## src/rtl/ddco_pkg.sv

```systemverilog
// Shared definitions for the arbitrated registered mux.
//   DEF_N / DEF_W   : default channel count and data width
//   arb_mode_e      : arbitration mode encoding (matches the rr_en pin)
//   onehot_to_idx   : index of the set bit in a one-hot vector (up to 32 bits)
package ddco_pkg;

  localparam int DEF_N = 4;
  localparam int DEF_W = 8;

  typedef enum logic {
    ARB_FIXED = 1'b0,
    ARB_RR    = 1'b1
  } arb_mode_e;

  // OR of set-bit positions; exact for one-hot, 0 for an all-zero vector.
  function automatic logic [31:0] onehot_to_idx(input logic [31:0] oh);
    logic [31:0] idx;
    idx = '0;
    for (int i = 0; i < 32; i++) begin
      if (oh[i]) idx = idx | 32'(i);
    end
    return idx;
  endfunction

endpackage

```

## src/rtl/rr_arbiter.sv

```systemverilog
// Combinational N-way arbiter.
//   req     : per-channel request
//   ptr     : round-robin start position
//   rr_en   : 1 = round-robin from ptr, 0 = lowest index wins
//   gnt     : one-hot grant (zero when no request)
//   gnt_idx : index of the granted channel
//   any     : at least one request present
module rr_arbiter
  import ddco_pkg::*;
#(
  parameter int N    = DEF_N,
  parameter int SELW = (N > 1) ? $clog2(N) : 1
) (
  input  logic [N-1:0]    req,
  input  logic [SELW-1:0] ptr,
  input  logic            rr_en,
  output logic [N-1:0]    gnt,
  output logic [SELW-1:0] gnt_idx,
  output logic            any
);

  logic            found;
  logic [SELW-1:0] k;
  int              kk;

  always_comb begin
    gnt   = '0;
    found = 1'b0;
    k     = '0;
    kk    = 0;
    if (arb_mode_e'(rr_en) == ARB_RR) begin
      // Walk ptr, ptr+1, ... wrapping at N; first requester wins.
      for (int off = 0; off < N; off++) begin
        kk = int'(ptr) + off;
        if (kk >= N) kk = kk - N;
        k = SELW'(kk);
        if (!found && req[k]) begin
          gnt[k] = 1'b1;
          found  = 1'b1;
        end
      end
    end else begin
      for (int i = 0; i < N; i++) begin
        if (!found && req[i]) begin
          gnt[i] = 1'b1;
          found  = 1'b1;
        end
      end
    end
  end

  assign any     = |req;
  assign gnt_idx = SELW'(onehot_to_idx(32'(gnt)));

endmodule

```

## src/rtl/rr_mux_arb.sv

```systemverilog
// N-channel W-bit registered mux with round-robin / fixed-priority arbitration.
//   clk, rst   : clock, synchronous active-high reset
//   rr_en      : 1 = round-robin, 0 = fixed priority (lowest index)
//   in_data    : packed channel data, channel k at [k*W +: W]
//   in_valid   : per-channel request
//   in_ready   : per-channel accept (one-hot or zero)
//   out_data   : registered winning data
//   out_sel    : registered winning channel index
//   out_valid  : output register holds a word
//   out_ready  : consumer takes out_data this cycle
module rr_mux_arb
  import ddco_pkg::*;
#(
  parameter int N    = DEF_N,
  parameter int W    = DEF_W,
  parameter int SELW = (N > 1) ? $clog2(N) : 1
) (
  input  logic            clk,
  input  logic            rst,
  input  logic            rr_en,
  input  logic [N*W-1:0]  in_data,
  input  logic [N-1:0]    in_valid,
  output logic [N-1:0]    in_ready,
  output logic [W-1:0]    out_data,
  output logic [SELW-1:0] out_sel,
  output logic            out_valid,
  input  logic            out_ready
);

  logic [W-1:0]    ch_data [N];
  logic [N-1:0]    gnt;
  logic [SELW-1:0] gnt_idx;
  logic            any;
  logic            load, xfer;

  logic [SELW-1:0] ptr_q, ptr_d;
  logic [W-1:0]    data_q, data_d;
  logic [SELW-1:0] sel_q, sel_d;
  logic            valid_q, valid_d;

  for (genvar c = 0; c < N; c++) begin : g_ch
    assign ch_data[c] = in_data[c*W +: W];
  end

  rr_arbiter #(.N(N), .SELW(SELW)) u_arb (
    .req     (in_valid),
    .ptr     (ptr_q),
    .rr_en   (rr_en),
    .gnt     (gnt),
    .gnt_idx (gnt_idx),
    .any     (any)
  );

  // Output stage can take a word when empty or being drained this cycle.
  assign load     = !valid_q || out_ready;
  assign xfer     = load && any && !rst;
  assign in_ready = xfer ? gnt : '0;

  always_comb begin
    valid_d = valid_q;
    data_d  = data_q;
    sel_d   = sel_q;
    ptr_d   = ptr_q;
    if (load) begin
      // Idle load cycle empties the register but keeps last data/sel.
      valid_d = any;
      if (any) begin
        data_d = ch_data[gnt_idx];
        sel_d  = gnt_idx;
      end
    end
    // Pointer only advances on round-robin transfers.
    if (xfer && rr_en) begin
      ptr_d = (gnt_idx == SELW'(N-1)) ? '0 : gnt_idx + SELW'(1);
    end
  end

  always_ff @(posedge clk) begin
    if (rst) begin
      valid_q <= 1'b0;
      data_q  <= '0;
      sel_q   <= '0;
      ptr_q   <= '0;
    end else begin
      valid_q <= valid_d;
      data_q  <= data_d;
      sel_q   <= sel_d;
      ptr_q   <= ptr_d;
    end
  end

  assign out_valid = valid_q;
  assign out_data  = data_q;
  assign out_sel   = sel_q;

endmodule

```

## config.mk

```make
export PLATFORM = asap7
export DESIGN_NAME = rr_mux_arb
export DESIGN_NICKNAME = d
export VERILOG_FILES = /design/src/rtl/ddco_pkg.sv /design/src/rtl/rr_arbiter.sv /design/src/rtl/rr_mux_arb.sv
export SDC_FILE = /design/constraint.sdc
export NUM_CORES = 1
export LEC_CHECK = 0
export ABC_AREA = 0
export BUFFER_PORTS_ARGS = -buffer_cell BUFx2_ASAP7_75t_R
export CORE_ASPECT_RATIO = 1.2
export CORE_MARGIN = 2
export CORE_UTILIZATION = 48
export CORNER = WC
export DETAILED_ROUTE_END_ITERATION = 8
export PLACE_DENSITY = 0.81
export SLEW_MARGIN = 20
export SYNTH_ARGS = -nofsm -noshare
export SYNTH_HDL_FRONTEND = slang
export SYNTH_SLANG_ARGS = --single-unit
```

## constraint.sdc

```tcl
# times in ps, capacitances in fF
create_clock -name clk -period 480 [get_ports clk]
set_clock_uncertainty 5 [all_clocks]
set_input_delay 96 -clock clk [delete_from_list [all_inputs] [get_ports clk]]
set_output_delay 96 -clock clk [all_outputs]
set_load 5 [all_outputs]
```

==> results.cfg, run 1 <==
[status]
run_status = finished, violations left
failed_checks = negative setup slack

[finish]
design_area_final_um2 = 22.0
antenna_cells_inserted = 0
finish.net_count = 236
share_of_final_layout_standard_cells_stronger_than_drive_strength_1 = 0.651
area_growth_pct = 39.4

[floorplan]
die-height_um = 10.3
core.rowCount = 22
core-area_um2 = 30.5
io_pins = 55
initial_utilization = 0.517
die_x_um = 9.23
die_area_um2 = 94.8

[sta]
drv_slew = 0
slew_headroom = 0.623
hold_viol_final = 0
totalNegativeSetupSlack_ps = -72.4
achievable-frequency_ghz = 1.98
worst_slew_pin_slew_ps = 121
fin_worst_hold_slack_ps = 45.5
final_period_minus_worst_setup_slack_ps = 506
grt_setup_unrepaired = true
portion_of_the_clock_cycle_consumed_by_the_worst_path_in_the_final_layout = 1.05
postLayoutSetupSlackWorst_ps = -26.3
setup_viol = 4

[synth]
postSynthNetCount = 170
synth_cell_types = 31
mappedNetlistArea_um2 = 15.7
postSynth.topFlopCell = DFFHQNx1
synth_top_cells_by_area = DFFHQNx1 (24%), OA21x2 (9.7%), AND2x2 (7.8%)
synthCells = 130
synth_largest_area_cell = DFFHQNx1
synth.yosys.warnings = 1
yosys_register_bits = 13
syn_avg_cell_area_um2 = 0.121
yosysTopAreaCellShare = 0.241
postSynth.asyncResetShare = 0
synth_seq_area_share = 0.241
yosysMostFrequentCell = INVx1
synth_common_cells = INVx1 (19), OA21x2 (15), AND2x2 (14)

[pwr]
fin_total_pwr_mw = 0.0853
power.ir.vdd_worst_mv = 2.51
p_leak_nw = 269
power.density_mw_per_mm2 = 3880

[hold_path]
hold_path_startpoint = rst
whs_path_depth = 2
worstHoldEndpoint = ptr_q[1]
worstHoldPathType = in2reg

[clocking]
clk_pin_slew_worst_paths_ps = 39
ctsHtreeMaxLevel = 1
cts.sinks = 13
ctsHoldBuffers = 0
clk-insertion-delay-late_ps = 62
cts_root_buffer = BUFx2
tritoncts_clock_tree = built
total_clock_buffers_created_by_cts = 3
max-clock-path-buffers = 2

[flow_run]
max_cap_violations = 0

[worst_setup_path]
cp_max_fo = 5
critical-path-max-stage-delay_ps = 112
worst-r2r-setup-slack_ps = 25
slowest_cell_on_the_critical_path = DFFHQNx1
reg2regPathDepth = 7
criticalPathCategory = reg2out
worst_r2r_startpoint = ptr_q[0]
path_cells = INVx1 > AND5x1 > AOI21x1 > NAND2x1 > AND2x2 > BUFx6f
crit-reg2reg-capture = out_sel[1]
start_kind = register
end_kind = output pin
endpoint_required_time_on_the_critical_path_ps = 379
critPathArrivalTime_ps = 405

[route]
detailedRoute.firstIterationViolations = 4
final_antenna_net_count = 0
vias = 1447
drt_pass1_iterations = 3
remaining_drc_errors = 0
viasPerCell = 6.05
routedWlPerCell_um = 1.99
routed_wirelength_um = 475

[place]
place.gp.congestion = 0.531
dp.final_hpwl_um = 386
io_buffers = 54
placed_cell_area_um2 = 20.6

[global_routing]
globalRouteTotalUtil = 0.0607
global_route.overflow_total = 0
grt_pass1_vias = 1470
first_pass_grt_wire_length_um = 744
grt_max_degree = 14
-- logic make-up after synthesis --
family                 Yosys count  synth area share
AND/OR/NAND/NOR                 40             0.244
buffers and inverters           27             0.105
AO/OA/AOI/OAI                   50             0.410
flip-flops                      13             0.241
-- what timing repair did --
item | in CTS | in global routing
pin swaps | 9 | 3
setup endpoints to repair | 4 | 4
setup buffers | 8 | 1
gates resized for setup | 15 | 0
-- area by class of cell --
cell class	count	area, um^2
Fill cell	192	8.51
Multi-Input combinational cell	90	10.4
Tap cell	44	1.28
Sequential cell	13	3.79
Inverter	19	0.831
Clock buffer	4	0.292
Timing Repair Buffer	69	5.39
-- flip-flops by register name, indices dropped and copies added (netlist names) --
register and cells:
ptr_q 2, out_sel 2, out_data 8, out_valid 1
-- layout by cell type (no fill, tap or decap) --
cell type,netlist,layout
AND2x2,14,14
AND3x1,3,3
AND4x1,1,1
AND4x2,2,2
AND5x1,1,1
AO211x2,2,2
AO21x1,8,8
AO221x1,2,2
AO221x2,2,2
AO22x1,4,4
AOI211x1,1,1
AOI21x1,2,2
BUFx2,4,64
BUFx3,1,5
BUFx6f,3,4
DFFHQNx1,13,13
INVx1,19,19
NAND2x1,3,3
NOR2x1,3,3
NOR2x2,1,1
NOR3x1,1,1
OA211x2,2,2
OA21x2,15,15
OA221x2,4,4
OA22x2,4,4
OAI21x1,4,4
OR2x2,4,4
OR2x4,2,1
OR2x6,0,1
OR3x1,1,1
OR3x2,2,2
OR4x1,2,2
-- worst max-delay path by stage --
stage	startpoint	endpoint	depth (start not counted)
after detailed placement	in_valid[1]	out_data[2]	8
after global routing	ptr_q[0]	in_ready[3]	7
after global placement	in_valid[1]	in_ready[2]	7
after CTS	ptr_q[0]	in_ready[3]	6
final	ptr_q[0]	in_ready[3]	6
after floorplan	ptr_q[0]	out_sel[1]	8
-- metal layers --
| metal | routed length, um | global-route usage |
|---|---|---|
| M4 | 39 | 0.0172 |
| M7 | 0 | 0 |
| M2 | 163 | 0.115 |
| M3 | 232 | 0.123 |
| M6 | 0 | 0 |
| M5 | 40 | 0.0394 |
-- metrics by stage --
step / setup WS (ps) / std cells / util
global placement: 9.10 / 226 / 0.676
floorplan: 51.1 / 130 / -
detailed placement: 4.47 / 226 / 0.676
finish: -26.3 / 239 / 0.721
CTS: -22.1 / 238 / 0.718
global route: -39.1 / 239 / 0.721
-- power breakdown --
group / total [mW] / internal [mW] / switching (mW) / leakage, nW
combinational: 0.0400 / 0.0198 / 0.0200 / 227
clock: 0.0151 / 0.00658 / 0.00853 / 3.77
sequential: 0.0301 / 0.0290 / 0.00113 / 37.4
total: 0.0853 / 0.0554 / 0.0296 / 269
-- worst max-delay path, delay by kind of cell, from the launching register on --
kind                   cells  cell delay, ps
DFF                        1             112
buffers and inverters      2              79
AOI/OAI and AO/OA          1              21
and+or+nand+nor            3             130
Note: power is estimated with default switching activity, not from simulation.
==> run 2: changes to the inputs <==
Settings changed: SKIP_CTS_REPAIR_TIMING set to 1.
==> run 2 against run 1 <==
  * Via count grew 1.9%
  * Maximum frequency fell by 3.2%
  * The run still ends with negative setup slack unresolved
  * Design area shrank 0.20%
  * Clock power is essentially flat
  * Critical endpoint is now in_ready[2]
  * Routed wire length decreased by 2.3%
  * Sequential power up 1%
==> results.cfg, run 2 (synthesized netlist as in run 1, its figures left out) <==
[global_routing]
globalRouteTotalUtil = 0.0584
global_route.overflow_total = 0
grt_pass1_vias = 1421
grt_max_degree = 14
first_pass_grt_wire_length_um = 717

[sta]
totalNegativeSetupSlack_ps = -119
drv_slew = 0
worst_slew_pin_slew_ps = 120
slew_headroom = 0.624
hold_viol_final = 0
final_period_minus_worst_setup_slack_ps = 523
grt_setup_unrepaired = true
setup_viol = 4
achievable-frequency_ghz = 1.91
portion_of_the_clock_cycle_consumed_by_the_worst_path_in_the_final_layout = 1.09
postLayoutSetupSlackWorst_ps = -42.8

[worst_setup_path]
start_kind = register
endpoint_required_time_on_the_critical_path_ps = 379
cp_max_fo = 7
critPathArrivalTime_ps = 422
criticalPathCategory = reg2out
end_kind = output pin

[floorplan]
die_x_um = 9.23
io_pins = 55
core.rowCount = 22
core-area_um2 = 30.5
initial_utilization = 0.517
die_area_um2 = 94.8
die-height_um = 10.3

[route]
viasPerCell = 6.17
m2_length_um = 163
vias = 1474
routedWlPerCell_um = 1.94
final_antenna_net_count = 0
routed_wirelength_um = 464
drt_pass1_iterations = 2
detailroute.wirelength.m4_um = 39
route.m3.wl_um = 222
detailedRoute.firstIterationViolations = 14
remaining_drc_errors = 0

[hold_path]
worstHoldPathType = in2reg

[finish]
design_area_final_um2 = 21.9
layout_commonest_cell = BUFx2
final_util = 0.719
final_cell_mix = BUFx2 (67), INVx1 (19), OA21x2 (15), AND2x2 (14), DFFHQNx1 (13)
antenna_cells_inserted = 0
finish.net_count = 236
number_of_flip_flops_in_the_largest_register = 8
area_growth_pct = 39.2
share_of_final_layout_standard_cells_stronger_than_drive_strength_1 = 0.651

[place]
dp.final_hpwl_um = 386
io_buffers = 54
placed_cell_area_um2 = 20.6
place.gp.congestion = 0.531

[clocking]
ctsHtreeMaxLevel = 1
tritoncts_clock_tree = built
clk-insertion-delay-late_ps = 62
clk_pin_slew_worst_paths_ps = 39
cts_root_buffer = BUFx2
max-clock-path-buffers = 2
total_clock_buffers_created_by_cts = 3
cts.sinks = 13

[status]
run_status = finished, violations left
failed_checks = negative setup slack

[pwr]
fin_total_pwr_mw = 0.0849
power.density_mw_per_mm2 = 3870
p_leak_nw = 267
power.ir.vdd_worst_mv = 2.43

[flow_run]
max_cap_violations = 0
==> run 2: cell types whose count changed in the layout (fill, tap and decap cells not counted) <==
cell	delta
BUFx3	-3
BUFx2	+3
==> run 2: cell type report <==
cell class              instances  area, um^2
well taps                      44        1.28
multi-input cells              90        10.4
repair buffers                 69        5.35
flip-flops and latches         13        3.79
inverters                      19       0.831
clock buffers                   4       0.292
fillers                       183        8.56
==> run 2: metrics by stage <==
stage	setup WS, ps	hold slack (ps)	std cells
finish	-42.8	45.1	239
global route	-54.8	42.4	239
CTS	-66.2	44.9	230
detailed placement	4.47	110	226
global placement	9.10	110	226
floorplan	51.1	85.8	130
==> run 2: per-layer routing <==
metal	up-vias	share of wire	global-route usage
M3	99	0.48	0.115
M4	29	0.084	0.0172
M6	0	0	0
M1	591	-	-
M2	755	0.35	0.114
M5	0	0.082	0.0377
M7	-	0	0
==> run 2: critical path, stage by stage (launching register included) <==
cell	delay, ps
DFFHQNx1	120
OR3x2	49
AO211x2	39
AND4x2	61
NOR2x2	24
AND2x2	34
BUFx6f	30
==> run 2: worst paths after layout <==
| path | startpoint | to | slack [ps] | cells after the start |
|---|---|---|---|---|
| min | rst | ptr_q[1] | 45 | 2 |
| max | ptr_q[1] | in_ready[2] | -43 | 6 |
| min reg2reg | out_sel[1] | out_sel[1] | 110 | 2 |
| max reg2reg | ptr_q[0] | out_sel[1] | 33 | 8 |
==> run 2: power breakdown <==
part	internal (mW)	switching [mW]
clock network	0.00658	0.00849
logic	0.0196	0.0195
registers	0.0290	0.00151
